<file path="src/rtl/bullet_pool_ctrl.sv">
// Bullet pool controller: a fixed set of bullet slots, round-robin spawn arbitration
// across requesters, and a one-slot-per-cycle motion/retire pass on each frame edge.
module bullet_pool_ctrl #(
    parameter int NB    = 8,
    parameter int NREQ  = 2,
    parameter int X_MAX = 639,
    parameter int Y_MAX = 479
) (
    input  logic                 Clk,
    input  logic                 Reset_n,
    input  logic                 frame_clk,
    input  logic [NREQ-1:0]      spawn_req,
    input  logic [NREQ*11-1:0]   spawn_x,
    input  logic [NREQ*11-1:0]   spawn_y,
    input  logic [NREQ*8-1:0]    spawn_vx,
    input  logic [NREQ*8-1:0]    spawn_vy,
    output logic [NREQ-1:0]      spawn_ack,
    output logic [NB*11-1:0]     BulletX,
    output logic [NB*11-1:0]     BulletY,
    output logic [NB-1:0]        bullet_active,
    output logic                 pool_full,
    output logic                 busy,
    output logic                 frame_overrun
);

    localparam int IW = $clog2(NB);
    localparam int PW = (NREQ > 1) ? $clog2(NREQ) : 1;
    localparam logic [0:0] ST_IDLE   = 1'b0;
    localparam logic [0:0] ST_UPDATE = 1'b1;
    localparam logic [IW-1:0] LAST_IDX = IW'(NB - 1);
    localparam logic [PW-1:0] LAST_REQ = PW'(NREQ - 1);
    localparam logic [11:0] X_LIM = 12'(X_MAX);
    localparam logic [11:0] Y_LIM = 12'(Y_MAX);

    logic [0:0]      state_r;
    logic [IW-1:0]   idx_r;
    logic [PW-1:0]   rr_ptr_r;
    logic            frame_q_r;
    logic            overrun_r;
    logic [NB-1:0]   act_r;
    logic [10:0]     x_r  [NB];
    logic [10:0]     y_r  [NB];
    logic [7:0]      vx_r [NB];
    logic [7:0]      vy_r [NB];

    logic            fe_s;
    logic            full_s;
    logic [IW-1:0]   free_idx_s;
    logic [2*NREQ-1:0] rot_s;
    logic [PW:0]     offset_s;
    logic [PW:0]     sum_s;
    logic            grant_found_s;
    logic [PW-1:0]   grant_idx_s;
    logic [PW-1:0]   rr_next_s;
    logic            spawn_en_s;
    logic [10:0]     sel_x_s;
    logic [10:0]     sel_y_s;
    logic [7:0]      sel_vx_s;
    logic [7:0]      sel_vy_s;
    logic [11:0]     nx_s;
    logic [11:0]     ny_s;
    logic            exit_s;

    assign fe_s      = frame_clk & ~frame_q_r;
    assign full_s    = &act_r;
    assign pool_full = full_s;
    assign busy      = (state_r == ST_UPDATE);
    assign frame_overrun = overrun_r;
    assign bullet_active = act_r;

    // Lowest-index inactive slot (scan from the top so the lowest hit wins)
    always_comb begin
        free_idx_s = {IW{1'b0}};
        for (int i = NB - 1; i >= 0; i--) begin
            free_idx_s = act_r[i] ? free_idx_s : IW'(i);
        end
    end

    // Round-robin grant: rotate requests so rr_ptr lands at bit 0, take the first set bit
    always_comb begin
        rot_s         = {spawn_req, spawn_req} >> rr_ptr_r;
        offset_s      = {(PW+1){1'b0}};
        grant_found_s = 1'b0;
        for (int k = NREQ - 1; k >= 0; k--) begin
            offset_s      = rot_s[k] ? (PW+1)'(k) : offset_s;
            grant_found_s = rot_s[k] | grant_found_s;
        end
        sum_s = {1'b0, rr_ptr_r} + offset_s;
        if (sum_s >= (PW+1)'(NREQ)) begin
            grant_idx_s = PW'(sum_s - (PW+1)'(NREQ));
        end else begin
            grant_idx_s = PW'(sum_s);
        end
        rr_next_s  = (grant_idx_s == LAST_REQ) ? {PW{1'b0}} : grant_idx_s + PW'(1);
        spawn_en_s = Reset_n & (state_r == ST_IDLE) & ~fe_s & grant_found_s & ~full_s;
    end

    // Granted requester's spawn data and the one-hot acknowledge
    always_comb begin
        sel_x_s   = 11'd0;
        sel_y_s   = 11'd0;
        sel_vx_s  = 8'd0;
        sel_vy_s  = 8'd0;
        spawn_ack = {NREQ{1'b0}};
        for (int i = 0; i < NREQ; i++) begin
            sel_x_s      = (grant_idx_s == PW'(i)) ? spawn_x[11*i +: 11] : sel_x_s;
            sel_y_s      = (grant_idx_s == PW'(i)) ? spawn_y[11*i +: 11] : sel_y_s;
            sel_vx_s     = (grant_idx_s == PW'(i)) ? spawn_vx[8*i +: 8]  : sel_vx_s;
            sel_vy_s     = (grant_idx_s == PW'(i)) ? spawn_vy[8*i +: 8]  : sel_vy_s;
            spawn_ack[i] = spawn_en_s & (grant_idx_s == PW'(i));
        end
    end

    // Next position of the slot under update; a negative result has bit 11 set
    always_comb begin
        nx_s   = {1'b0, x_r[idx_r]} + {{4{vx_r[idx_r][7]}}, vx_r[idx_r]};
        ny_s   = {1'b0, y_r[idx_r]} + {{4{vy_r[idx_r][7]}}, vy_r[idx_r]};
        exit_s = nx_s[11] | (nx_s > X_LIM) | ny_s[11] | (ny_s > Y_LIM);
    end

    // Flatten slot registers onto the renderer/collision buses
    always_comb begin
        BulletX = {(NB*11){1'b0}};
        BulletY = {(NB*11){1'b0}};
        for (int i = 0; i < NB; i++) begin
            BulletX[11*i +: 11] = x_r[i];
            BulletY[11*i +: 11] = y_r[i];
        end
    end

    // Pass sequencing, slot motion/retire and spawn writes
    always_ff @(posedge Clk) begin
        if (!Reset_n) begin
            state_r   <= ST_IDLE;
            idx_r     <= {IW{1'b0}};
            rr_ptr_r  <= {PW{1'b0}};
            frame_q_r <= 1'b0;
            overrun_r <= 1'b0;
            act_r     <= {NB{1'b0}};
            for (int i = 0; i < NB; i++) begin
                x_r[i]  <= 11'd0;
                y_r[i]  <= 11'd0;
                vx_r[i] <= 8'd0;
                vy_r[i] <= 8'd0;
            end
        end else begin
            frame_q_r <= frame_clk;
            overrun_r <= (state_r == ST_UPDATE) & fe_s;
            case (state_r)
                ST_IDLE: begin
                    if (fe_s) begin
                        state_r <= ST_UPDATE;
                        idx_r   <= {IW{1'b0}};
                    end else if (spawn_en_s) begin
                        act_r[free_idx_s] <= 1'b1;
                        x_r[free_idx_s]   <= sel_x_s;
                        y_r[free_idx_s]   <= sel_y_s;
                        vx_r[free_idx_s]  <= sel_vx_s;
                        vy_r[free_idx_s]  <= sel_vy_s;
                        rr_ptr_r          <= rr_next_s;
                    end else begin
                        idx_r <= idx_r;
                    end
                end
                ST_UPDATE: begin
                    // A retired slot keeps its last on-screen coordinates
                    if (act_r[idx_r]) begin
                        if (exit_s) begin
                            act_r[idx_r] <= 1'b0;
                        end else begin
                            x_r[idx_r] <= nx_s[10:0];
                            y_r[idx_r] <= ny_s[10:0];
                        end
                    end else begin
                        act_r[idx_r] <= 1'b0;
                    end
                    if (idx_r == LAST_IDX) begin
                        state_r <= ST_IDLE;
                        idx_r   <= {IW{1'b0}};
                    end else begin
                        idx_r <= idx_r + IW'(1);
                    end
                end
                default: begin
                    state_r <= ST_IDLE;
                    idx_r   <= {IW{1'b0}};
                end
            endcase
        end
    end

endmodule

</file>
<file path="config.mk">
export PLATFORM = asap7
export DESIGN_NAME = bullet_pool_ctrl
export DESIGN_NICKNAME = d
export VERILOG_FILES = /design/src/rtl/bullet_pool_ctrl.sv
export SDC_FILE = /design/constraint.sdc
export NUM_CORES = 1
export LEC_CHECK = 0
export BUFFER_PORTS_ARGS = -buffer_cell BUFx4_ASAP7_75t_R
export CAP_MARGIN = 20
export CORE_ASPECT_RATIO = 0.7
export CORE_MARGIN = 1
export CORE_UTILIZATION = 45
export CORNER = BC
export DETAILED_ROUTE_END_ITERATION = 12
export PLACE_DENSITY_LB_ADDON = 0.15
export SLEW_MARGIN = 20
export SYNTH_ARGS = -nofsm -noshare
export SYNTH_HDL_FRONTEND = slang
export SYNTH_SLANG_ARGS = --single-unit
export TNS_END_PERCENT = 10
</file>
<file path="constraint.sdc">
# times in ps, capacitances in fF
create_clock -name Clk -period 1150 [get_ports Clk]
set_input_delay 345 -clock Clk [delete_from_list [all_inputs] [get_ports Clk]]
set_output_delay 345 -clock Clk [all_outputs]
set_load 3 [all_outputs]
</file>
# Yosys cells after proc, flatten, opt, wreduce, memory -nomap -nowiden
# Memories as Yosys holds them, arrays and structs flattened. A register that Yosys moved wholly into a read port is not among the register bits.
# Index checks and enable logic that the tools add are counted.
[word_totals]
inputBits = 81
regBits = 15
output_inout_bits = 189
memories = 4
ram_bits = 304
[op_classes]
bitwise_logic = 20
order_cmp = 7
n_addsub = 6
n_eq_ne = 5
n_shift = 1
n_reduce_logical = 11
muxes = 70
[memory_table]
columns = ["memory", "depth", "word_bits", "read_ports", "rd_clocked_by_memory_dff", "wr", "line_no", "rtl"]
rows = [
  ["x_r", 8, 11, 9, 1, 8, "41", "logic [10:0] x_r [NB];"],
  ["y_r", 8, 11, 9, 1, 8, "42", "logic [10:0] y_r [NB];"],
  ["vx_r", 8, 8, 1, 1, 8, "43", "logic [7:0] vx_r [NB];"],
  ["vy_r", 8, 8, 1, 1, 8, "44", "logic [7:0] vy_r [NB];"],
]
[op_table]
columns = ["operator", "n"]
rows = [
  ["two-way mux 3 bit", 24],
  ["two-way mux 11 bit", 6],
  ["two-way mux 8 bit", 8],
  ["OR reduction 11 bit", 4],
  ["two-way mux 1 bit", 26],
  ["adder 11 x 12 -> 12 bit", 2],
  ["case mux 8 bit (2 select lines)", 1],
  ["OR reduction 8 bit", 2],
  ["greater-than comparator 12 x 10 -> 1 bit, second input constant", 1],
  ["greater-than comparator 12 x 9 -> 1 bit, second input constant", 1],
  ["bitwise AND 1 bit", 8],
  ["bitwise AND 8 bit", 1],
  ["less-than comparator 3 x 4 -> 1 bit, second input constant", 2],
  ["NOT 8 bit", 1],
  ["OR 8 bit", 1],
  ["AND reduction 8 bit", 1],
  ["demux 1 bit (select 3 bit)", 2],
  [">= comparator 3 x 1 -> 1 bit, second input constant", 2],
  ["!= test 2 bit, second input constant", 3],
  ["case mux 3 bit (2 select lines)", 1],
  ["AND reduction 3 bit", 2],
  ["NOT 1 bit", 5],
  ["OR 1 bit", 4],
  [">> shifter 4 x 1 -> 2 bit", 1],
  ["other kinds (10)", 11],
]

# Longest topological paths before layout
# Gate-level depths: netlist of the first run.
[depth]
ltp_word = 16
depth_mapped = 25
mapped_depth_nobuf = 16

# Worst setup path after synthesis of the first run
# Ideal clock, no wire load.
[synth_timing]
path_kind = "in2out"
start = "input port frame_clk"
end = "output port spawn_ack[1]"
n_path_buf = 1
path_stages = 4
t_required_ps = 805.0
t_arrival_ps = 435.7
slack_ps = 369.3
cell_sequence = "AO21x1 > OR4x1 > BUFx2 > NOR2x1"
[synth_between]
elab_chain_len = 6
[synth_lines]
columns = ["item", "line_no", "rtl"]
rows = [
  ["start, declared", "11", "input logic frame_clk,"],
  ["bitwise AND 1 bit", "64", "assign fe_s = frame_clk & ~frame_q_r;"],
  ["NOT 1 bit (no source line)", "n/a", ""],
  ["bitwise AND 1 bit (3 in series)", "95", "spawn_en_s = Reset_n & (state_r == ST_IDLE) & ~fe_s & grant_found_s & ~full_s;"],
  ["bitwise AND 1 bit", "110", "spawn_ack[i] = spawn_en_s & (grant_idx_s == PW'(i));"],
  ["end, declared", "17", "output logic [NREQ-1:0] spawn_ack,"],
]
# No other way between the ends.

# Final worst setup path of the first run
[layout_timing]
start = "input port Reset_n"
end = "output port spawn_ack[1]"
[layout_between]
elab_chain_len = 5
[layout_lines]
columns = ["item", "line_no", "rtl"]
rows = [
  ["start, declared", "10", "input logic Reset_n,"],
  ["bitwise AND 1 bit (4 in series)", "95", ""],
  ["bitwise AND 1 bit", "110", ""],
]
# No other way between the ends.

==> reports/metrics.csv, run 1 <==
metric;value;unit
root buf cell;BUFx8;
largest family of logic cells by synthesized area;compound AO/OA/AOI/OAI gates;
Port Buf Inserts;269;
largest net degree at the start of global routing;161;
Die Span Y;23.1;µm
Iteration-0 DRC Markers;760;
post-synthesis adder-cell area fraction;0.00626;
sequential-to-total area share from yosys stat;0.328;
commonest non-fill, non-tap cells in the layout;336 x INVx1, 320 x DFFHQNx1, 305 x AO21x1;
post_cts resized;0;
Max IR drop VDD;1.22;mV
Post-Syn Instances;2445;
post-route cell area;314;µm²
Syn-to-layout area delta;9.53;%
fill count;3297;
H-tree depth;1;
clock sink count;322;
Min-Delay Endpoint;frame_overrun;
Placer Congestion;0.594;
dpl hpwl;6020;µm
Reg-to-Reg End;y_r[3][10];
TritonCTS clock tree;built;
minimum setup slack among reg-to-reg paths;356;ps
post-synthesis compound-gate area fraction;0.294;
Overflow after GRT;0;
Worst-Skew Late Latency;69;ps
post-synth cell types;43;
fin crit share;0.760;
Pwr Density;3150;nW/µm²
vias in the first global route;21400;
Die ar.;743;µm²
crit-path max FO;81;
xor-xnor portion of the synthesized cell area;0.0123;
worst hold path startpoint;frame_q_r;
Post-CTS Setup Inserts;0;
share of layout cells above drive strength 1;0.314;
Clock Tree Buf Depth;3;
Synth Area per Inst;0.117;µm²
Total Wirelength;9320;µm
antenna cells;0;
nets@finish;2640;
Final setup viols;0;
post-layout minimum cycle time;874;ps
Multi-input gate area;160;µm²
fin util;0.502;
commonest non-fill, non-tap cell in the layout;INVx1;
Leak;0.231;µW
Post-CTS Hold Buffers;0;
placed inst area;306;µm²
Slew @ Worst Pin;268;ps
Yosys Warn Count;1;
GRT Util Overall;0.144;
async set-or-reset flop fraction in the synthesized netlist;0;
Worst Reg-to-Reg Cells;18;
std cell rows;77;
residual DRC count;0;
post-DR vias/cell;8.98;
Setup crit start kind;primary input;
Post-Syn Area;286;µm²
Synth Net Count;2529;
number of routed nets with antenna violations;0;
hold path cells;1;
via count;24800;
final hold violations;0;
Final Max Tran Viols;0;
Yosys reg bits;322;
TNS Setup;0;ps
I/O pin cnt;270;
Initial Util;0.458;
CORE AREA;625;µm²
WS Path Type;in2out;
TritonRoute pass-1 iters;4;
status;complete, no violations;
WP data required;805;ps
Rel. slew slack;0.164;
Hold WC Path Type;reg2reg;
Worst Setup End Kind;output pin;
Top FF cell, synth;DFFHQNx1;
Peak Freq;1.14;GHz
CTS clk-pin slew, worst paths;15;ps
die width;32.2;µm
CP arrival;529;ps
unrepaired setup endpoints after global routing;no;
Simple-Gate Fraction of Synth Area;0.248;
Max Cap Violations;0;
first-pass GRT wire length;13200;µm
total CTS buffers;17;
register area;93.9;µm²
clock skew;7.27;ps
Routed WL per cell;3.38;µm
[worst max-delay path: stages]
cell	delay, ps
BUFx5	34
INVx1	35
OR4x1	55
NOR2x1	17
BUFx4	26
[logic make-up after synthesis]
group                      after synthesis
buffers and inverters                  544
xor gates and xnor gates                22
AOI/OAI and AO/OA                      757
and+or+nand+nor                        788
DFF                                    322
adders and majority gates               12
[cell type report]
cell class                      instances  area share
Multi-Input combinational cell       1579       0.512
Sequential cell                       322       0.299
Clock inverter                          3    0.000697
Inverter                              339      0.0475
Clock buffer                           26      0.0213
Timing Repair Buffer                  297       0.102
Tap cell                              193      0.0179
[report_power, final]
group          leakage [µW]  internal, µW  switching [µW]
Clock               0.00670           163             157
Sequential           0.0532           433            6.95
Combinational         0.171          97.6             130
[Yosys cell counts, types with 3 or more instances]
library cell	instances	area, µm²
AO21x1	305	26.7
NOR2x1	43	3.76
AO32x1	123	14.3
XNOR2x2	18	2.89
OA21x2	53	5.41
OA211x2	131	15.3
OR5x1	5	0.583
BUFx4f	3	0.350
AOI211x1	14	2.45
OR2x2	13	1.14
INVx1	336	14.7
BUFx2	156	11.4
MAJx2	9	1.18
NOR3x1	17	2.73
OR4x1	15	1.53
OAI21x1	6	0.700
AND4x1	10	1.02
AO33x2	4	0.583
AND3x1	213	18.6
AOI221x1	8	1.63
NAND3x1	3	0.481
OAI22x1	8	1.17
DFFHQNx1	322	93.9
OR3x1	61	5.34
BUFx12f	3	0.787
AOI21x1	11	1.28
BUFx6f	15	2.19
AND2x2	227	19.9
FAx1	3	0.612
AO22x1	11	1.44
NAND2x1	179	15.7
AO211x2	9	2.10
AOI22x1	6	0.875
AO221x1	64	9.33
BUFx3	28	2.45
XOR2x2	4	0.642
[flip-flops by register name (all words and copies together), names as in the netlist, named ones only]
register	flops
bullet_active	8
busy	1
frame_overrun	1
frame_q_r	1
idx_r	3
rr_ptr_r	1
vx_r	64
vy_r	64
x_r	88
y_r	88
[worst max-delay path by stage]
| stage | slack [ps] | end | startpoint | cells past startpoint |
|---|---|---|---|---|
| after global placement | 281 | spawn_ack[1] | Reset_n | 5 |
| after detailed placement | 277 | spawn_ack[1] | Reset_n | 5 |
| final | 276 | spawn_ack[1] | Reset_n | 5 |
| after floorplan | 369 | spawn_ack[1] | frame_clk | 4 |
| after global routing | 265 | spawn_ack[1] | Reset_n | 5 |
| after CTS | 276 | spawn_ack[1] | Reset_n | 5 |
[routing by layer]
metal  track usage  vias up  wire length [µm]
M1               -     8731                 -
M6               0        0                 2
M4          0.0417      340              1260
M2           0.344    13500              3370
M3           0.289     2215              4380
M5          0.0277        4               303
M7               0        -                 0
[through the flow]
stage / setup WS [ps] / hold slack [ps] / total power (µW) / std cells
6_report: 276 / 35.4 / 987 / 2759
2_1_floorplan: 369 / 34.9 / 636 / 2445
3_5_place_dp: 277 / 35.6 / 678 / 2727
4_1_cts: 276 / 35.6 / 983 / 2756
3_3_place_gp: 281 / 35.8 / 676 / 2719
5_1_grt: 265 / 36.8 / 1000 / 2759
No activity file was read; power rests on OpenSTA's default activity.
==> inputs of run 2 (changes only) <==
Clock period 1150 ps to 840 ps, I/O delays scaled along.
==> run 2 against run 1 <==
Compared with the run above: largest cell class unchanged; first-iteration DRC count increased by 21%; via count increased by 0.88%; highest routed layer unchanged; power increased by 37%; critical endpoint is now x_r[3][10].
==> reports/metrics.csv, run 2 (synthesis results as in run 1) <==
metric;value;unit;change
status;complete, no violations;;
Min-Delay Endpoint;frame_overrun;;
Total Wirelength;9480;µm;+1.7%
Placer Congestion;0.614;;+3.2%
total power;1350;µW;+37%
Multi-input gate area;160;µm²;unchanged
TritonCTS clock tree;built;;
die width;32.2;µm;unchanged
first-pass GRT wire length;13300;µm;+1.4%
Leak;0.230;µW;-0.20%
Clock Tree Buf Depth;3;;unchanged
share of layout cells above drive strength 1;0.316;;+0.00187
CTS clk-pin slew, worst paths;16;ps;about the same
cell family with most CP delay;compound AO/OA/AOI/OAI gates;;
residual DRC count;0;;unchanged
commonest non-fill, non-tap cells in the layout;336 x INVx1, 320 x DFFHQNx1, 305 x AO21x1;;
Placed Cells;2738;;+0.40%
commonest non-fill, non-tap cell in the layout;INVx1;;
cell depth of the worst setup path;17;;+12
Initial Util;0.458;;unchanged
unrepaired setup endpoints after global routing;no;;
Port Buf Inserts;269;;unchanged
H-tree depth;1;;unchanged
dpl ws;157;ps;-119 ps
Final setup viols;0;;unchanged
clock skew;10.2;ps;+2.92 ps
post-DR vias/cell;9.04;;+0.62%
total CTS buffers;17;;unchanged
post_cts resized;0;;unchanged
GRT Util Overall;0.146;;+0.00217
post-layout minimum cycle time;716;ps;
I/O pin cnt;270;;unchanged
Post-CTS Setup Inserts;0;;unchanged
Overflow after GRT;0;;unchanged
dpl hpwl;6330;µm;+5.1%
TNS Setup;0;ps;unchanged
via count;25000;;+0.88%
Syn-to-layout area delta;9.46;%;about the same
post-route cell area;314;µm²;about the same
crit-path max FO;50;;-38%
Peak Freq;1.40;GHz;
WP data required;902;ps;+97 ps
nets@finish;2648;;+0.30%
Die ar.;743;µm²;unchanged
CORE AREA;625;µm²;unchanged
Hold WC Path Type;reg2reg;;
Worst Setup End Kind;flop;;
WS Path Type;reg2reg;;
CP arrival;778;ps;+249 ps
Reg-to-Reg End;x_r[3][10];;
Max Cap Violations;0;;unchanged
Post-CTS Hold Buffers;0;;unchanged
clock sink count;322;;unchanged
Iteration-0 DRC Markers;917;;+21%
CP max-delay cell;AOI21x1;;
worst hold path startpoint;frame_q_r;;
largest net degree at the start of global routing;104;;-35%
Die Span Y;23.1;µm;unchanged
hold path cells;1;;unchanged
worst path cell trace;INVx2, OA211x2, AOI211x1, OR4x1, INVx1, FAx1, INVx1, AND3x1, OR4x1, AND4x2, OR5x1, OA211x2, AOI221x1, AND3x2, AOI21x1, BUFx6f, AO32x1;;
std cell rows;77;;unchanged
TritonRoute pass-1 iters;4;;unchanged
Slew @ Worst Pin;223;ps;-44.9 ps
Final Max Tran Viols;0;;unchanged
Rel. slew slack;0.304;;+0.140
Worst Reg-to-Reg Cells;17;;-1
Post-Layout Cell Count;2766;;+0.25%
root buf cell;BUFx8;;
Worst-Skew Late Latency;71;ps;+2 ps
vias in the first global route;21500;;+0.57%
fin crit share;0.852;;
Routed WL per cell;3.43;µm;+1.5%
crit-path max cell delay;77;ps;+22 ps
Pwr Density;4310;nW/µm²;+37%
CP Buf/Inv Count;4;;+1
number of routed nets with antenna violations;0;;unchanged
fill count;3328;;+0.94%
top flop regs;x_r: 88 flops, y_r: 88 flops;;
placed inst area;307;µm²;+0.25%
final hold violations;0;;unchanged
antenna cells;0;;unchanged
Max IR drop VDD;2.00;mV;+64%
minimum setup slack among reg-to-reg paths;124;ps;-232 ps
Setup crit start kind;flop;;
final worst slack;124;ps;-152 ps
register area;93.9;µm²;unchanged
[run 2: cell count changes in the layout (fill, tap and decap cells not counted), sizes merged]
cell / previous run / this run
BUF: 323 / 329
INV: 342 / 343
[run 2: metrics by stage]
| step | hold slack (ps) | utilization |
|---|---|---|
| floorplan | 34.9 | - |
| global placement | 35.9 | 0.488 |
| detailed placement | 35.9 | 0.490 |
| CTS | 36.1 | 0.501 |
| global route | 38.5 | 0.501 |
| finish | 35.7 | 0.501 |
[run 2: cell type report]
class,count,area share
well taps,193,0.0180
clock buffers,24,0.0209
inverters,339,0.0475
clock inverters,4,0.00121
flip-flops and latches,322,0.300
multi-input cells,1579,0.512
repair buffers,305,0.101
[run 2: how the worst max path moves through the flow]
stage / start / to / slack (ps)
floorplan: frame_clk / spawn_ack[1] / 245
global placement: flop / y_r[4][10] / 152
detailed placement: Reset_n / spawn_ack[1] / 157
CTS: Reset_n / spawn_ack[1] / 158
global route: flop / x_r[3][10] / 112
finish: flop / x_r[3][10] / 124
[run 2: worst register-to-register path: stages (launching register included)]
cell and delay (ps):
DFFHQNx1 66, INVx2 65, OA211x2 84, AOI211x1 16, OR4x1 21, INVx1 10, FAx1 29, INVx1 20
AND3x1 15, OR4x1 34, AND4x2 23, OR5x1 33, OA211x2 38, AOI221x1 20, AND3x2 64, AOI21x1 106
BUFx6f 39, AO32x1 27
[run 2: routing by layer]
layer | vias up | wire [µm] | share of wire | GRT usage
M1 | 8746 | - | - | -
M5 | 2 | 318 | 0.034 | 0.0301
M2 | 13500 | 3330 | 0.35 | 0.345
M7 | - | 0 | 0 | 0
M6 | 0 | 1 | 0.00011 | 0
M4 | 329 | 1320 | 0.14 | 0.0401
M3 | 2407 | 4500 | 0.48 | 0.296
[run 2: where the power goes]
part	internal [µW]	switching [µW]	leakage, µW
clock	222	217	0.00676
combinational	131	181	0.170
sequential	592	9.42	0.0532
==> inputs of run 3 (changes only) <==
Settings changed: BUFFER_PORTS_ARGS -buffer_cell BUFx4_ASAP7_75t_R to unset, CORE_MARGIN 1 to unset, CTS_BUF_LIST set to BUFx8_ASAP7_75t_R BUFx16f_ASAP7_75t_R, DONT_BUFFER_PORTS set to 1.
==> run 3 against run 2 <==
Compared with the run above: clock power is 4% lower; via count shrank 6.7%; highest routed layer unchanged; combinational power is 8.3% lower; worst setup slack got worse by 14 ps; critical endpoint is now x_r[3][4].
==> reports/metrics.csv, run 3 (synthesis results as in run 1) <==
metric;value;unit;change
Routed WL per cell;3.69;µm;+7.7%
TritonRoute pass-1 iters;4;;unchanged
Final setup viols;0;;unchanged
first-pass GRT wire length;12900;µm;-3.2%
Post-CTS Hold Buffers;0;;unchanged
hold path cells;1;;unchanged
Overflow after GRT;0;;unchanged
clock sink count;322;;unchanged
post-layout minimum cycle time;730;ps;+13.8 ps
post-route cell area;287;µm²;-8.5%
Hold WC Path Type;reg2reg;;
H-tree depth;1;;unchanged
Int Power;907;µW;-4.0%
fin crit share;0.869;;+0.0164
M2 wire length;3350;µm;+0.63%
post_cts resized;0;;unchanged
WS Path Type;reg2reg;;
via count;23300;;-6.7%
logic gate share of total power;0.218;;-0.013
Max IR drop VDD;1.74;mV;-13%
Worst Reg-to-Reg Cells;17;;unchanged
Clk pwr share;0.322;;-0.002
Initial Util;0.458;;unchanged
I/O pin cnt;270;;unchanged
std cell rows;77;;unchanged
residual DRC count;0;;unchanged
dpl hpwl;6190;µm;-2.2%
Port Buf Inserts;0;;-100%
Total Wirelength;9250;µm;-2.4%
Max Cap Violations;0;;unchanged
crit-path max FO;81;;+62%
switch share;0.308;;+0.00690
WP data required;898;ps;-4 ps
commonest non-fill, non-tap cells in the layout;340 x INVx1, 320 x DFFHQNx1, 305 x AO21x1;;
NetSw;405;µW;-0.80%
nets@finish;2386;;-9.9%
Syn-to-layout area delta;0.188;%;
top flop regs;x_r: 88 flops, y_r: 88 flops;;
Worst Setup End Kind;flop;;
Setup crit start kind;flop;;
Placer Congestion;0.607;;-1.1%
TNS Setup;0;ps;unchanged
placed inst area;279;µm²;-8.9%
Final Max Tran Viols;0;;unchanged
GRT Util Overall;0.143;;-0.00364
clock skew;9.15;ps;-1.03 ps
vias in the first global route;19800;;-7.9%
CTS clk-pin slew, worst paths;14;ps;-2 ps
largest net degree at the start of global routing;321;;+210%
Iteration-0 DRC Markers;735;;-20%
Rel. slew slack;0.0179;;-0.286
CP arrival;788;ps;+10 ps
M4 WL;1240;µm;-6.6%
Die ar.;743;µm²;unchanged
CORE AREA;625;µm²;unchanged
root buf cell;BUFx8;;
post-DR vias/cell;9.31;;+3.0%
number of routed nets with antenna violations;0;;unchanged
TritonCTS clock tree;built;;
Peak Freq;1.37;GHz;-1.9%
total CTS buffers;18;;+1
commonest non-fill, non-tap cell in the layout;INVx1;;
Slew @ Worst Pin;314;ps;+91.6 ps
Pwr Density;4570;nW/µm²;+6.0%
Leak;0.205;µW;-11%
Worst-Skew Late Latency;72;ps;about the same
status;complete, no violations;;
Post-CTS Setup Inserts;0;;unchanged
sequential share of power;0.460;;+0.015
share of layout cells above drive strength 1;0.237;;-0.0790
DR WL M3;4280;µm;-4.9%
fin util;0.459;;-0.0425
unrepaired setup endpoints after global routing;no;;
Die Span Y;23.1;µm;unchanged
final hold violations;0;;unchanged
antenna cells;0;;unchanged
die width;32.2;µm;unchanged
Clock Tree Buf Depth;3;;unchanged
==> run 3: cell count changes in the layout (fill, tap and decap cells not counted), moves of 2 or more <==
cell,previous run,this run
INVx5,3,1
BUFx3,24,27
BUFx6f,8,10
BUFx12,4,1
BUFx16f,14,17
BUFx4f,3,0
BUFx4,268,0
INVx1,336,340
==> run 3: stage by stage <==
step	std cells	hold slack, ps	power (µW)	setup slack, ps
after floorplan	2445	34.9	871	245
after global placement	2466	36.0	894	178
after detailed placement	2473	36.0	895	171
after CTS	2503	36.4	1300	173
after global routing	2505	37.3	1340	108
final	2505	36.2	1310	110
==> run 3: area by class of cell <==
class / count / area (µm²)
well taps: 193 / 5.63
multi-input cells: 1579 / 160
flip-flops and latches: 322 / 93.9
repair buffers: 42 / 5.22
fillers: 3205 / 338
clock inverters: 10 / 0.948
clock buffers: 20 / 5.83
inverters: 339 / 14.9
==> run 3: worst paths after layout <==
kind,startpoint,endpoint,slack (ps)
setup / recovery,flop,x_r[3][4],110
hold / removal,frame_q_r,frame_overrun,36
setup reg to reg,flop,x_r[3][4],110
hold reg to reg,frame_q_r,frame_overrun,36
==> run 3: routing by layer <==
metal | GRT usage | share of wire | vias to the layer above
M7 | 0 | 0 | -
M6 | 0 | 0.00011 | 0
M5 | 0.0312 | 0.040 | 2
M4 | 0.0446 | 0.13 | 294
M3 | 0.283 | 0.46 | 2057
M2 | 0.337 | 0.36 | 12700
M1 | - | - | 8223
==> run 3: power by group through the flow <==
stage | logic [µW] | clock network [µW] | registers [µW]
4_1_cts | 273 | 420 | 604
3_3_place_gp | 270 | 0 | 623
3_5_place_dp | 272 | 0 | 623
2_1_floorplan | 252 | 0 | 619
6_report | 286 | 423 | 603
5_1_grt | 296 | 436 | 603
==> run 3: critical path, stage by stage, from the launching register on <==
cell and delay (ps):
DFFHQNx2 92, INVx2 28, BUFx3 33, OR3x1 48, OA211x2 30, MAJx2 26
MAJx2 23, FAx1 16, INVx1 17, OA211x2 33, NAND3x1 17, AND5x1 34
OA211x2 21, OA211x2 20, AND3x2 57, BUFx3 51, AND3x1 37, AO221x1 15
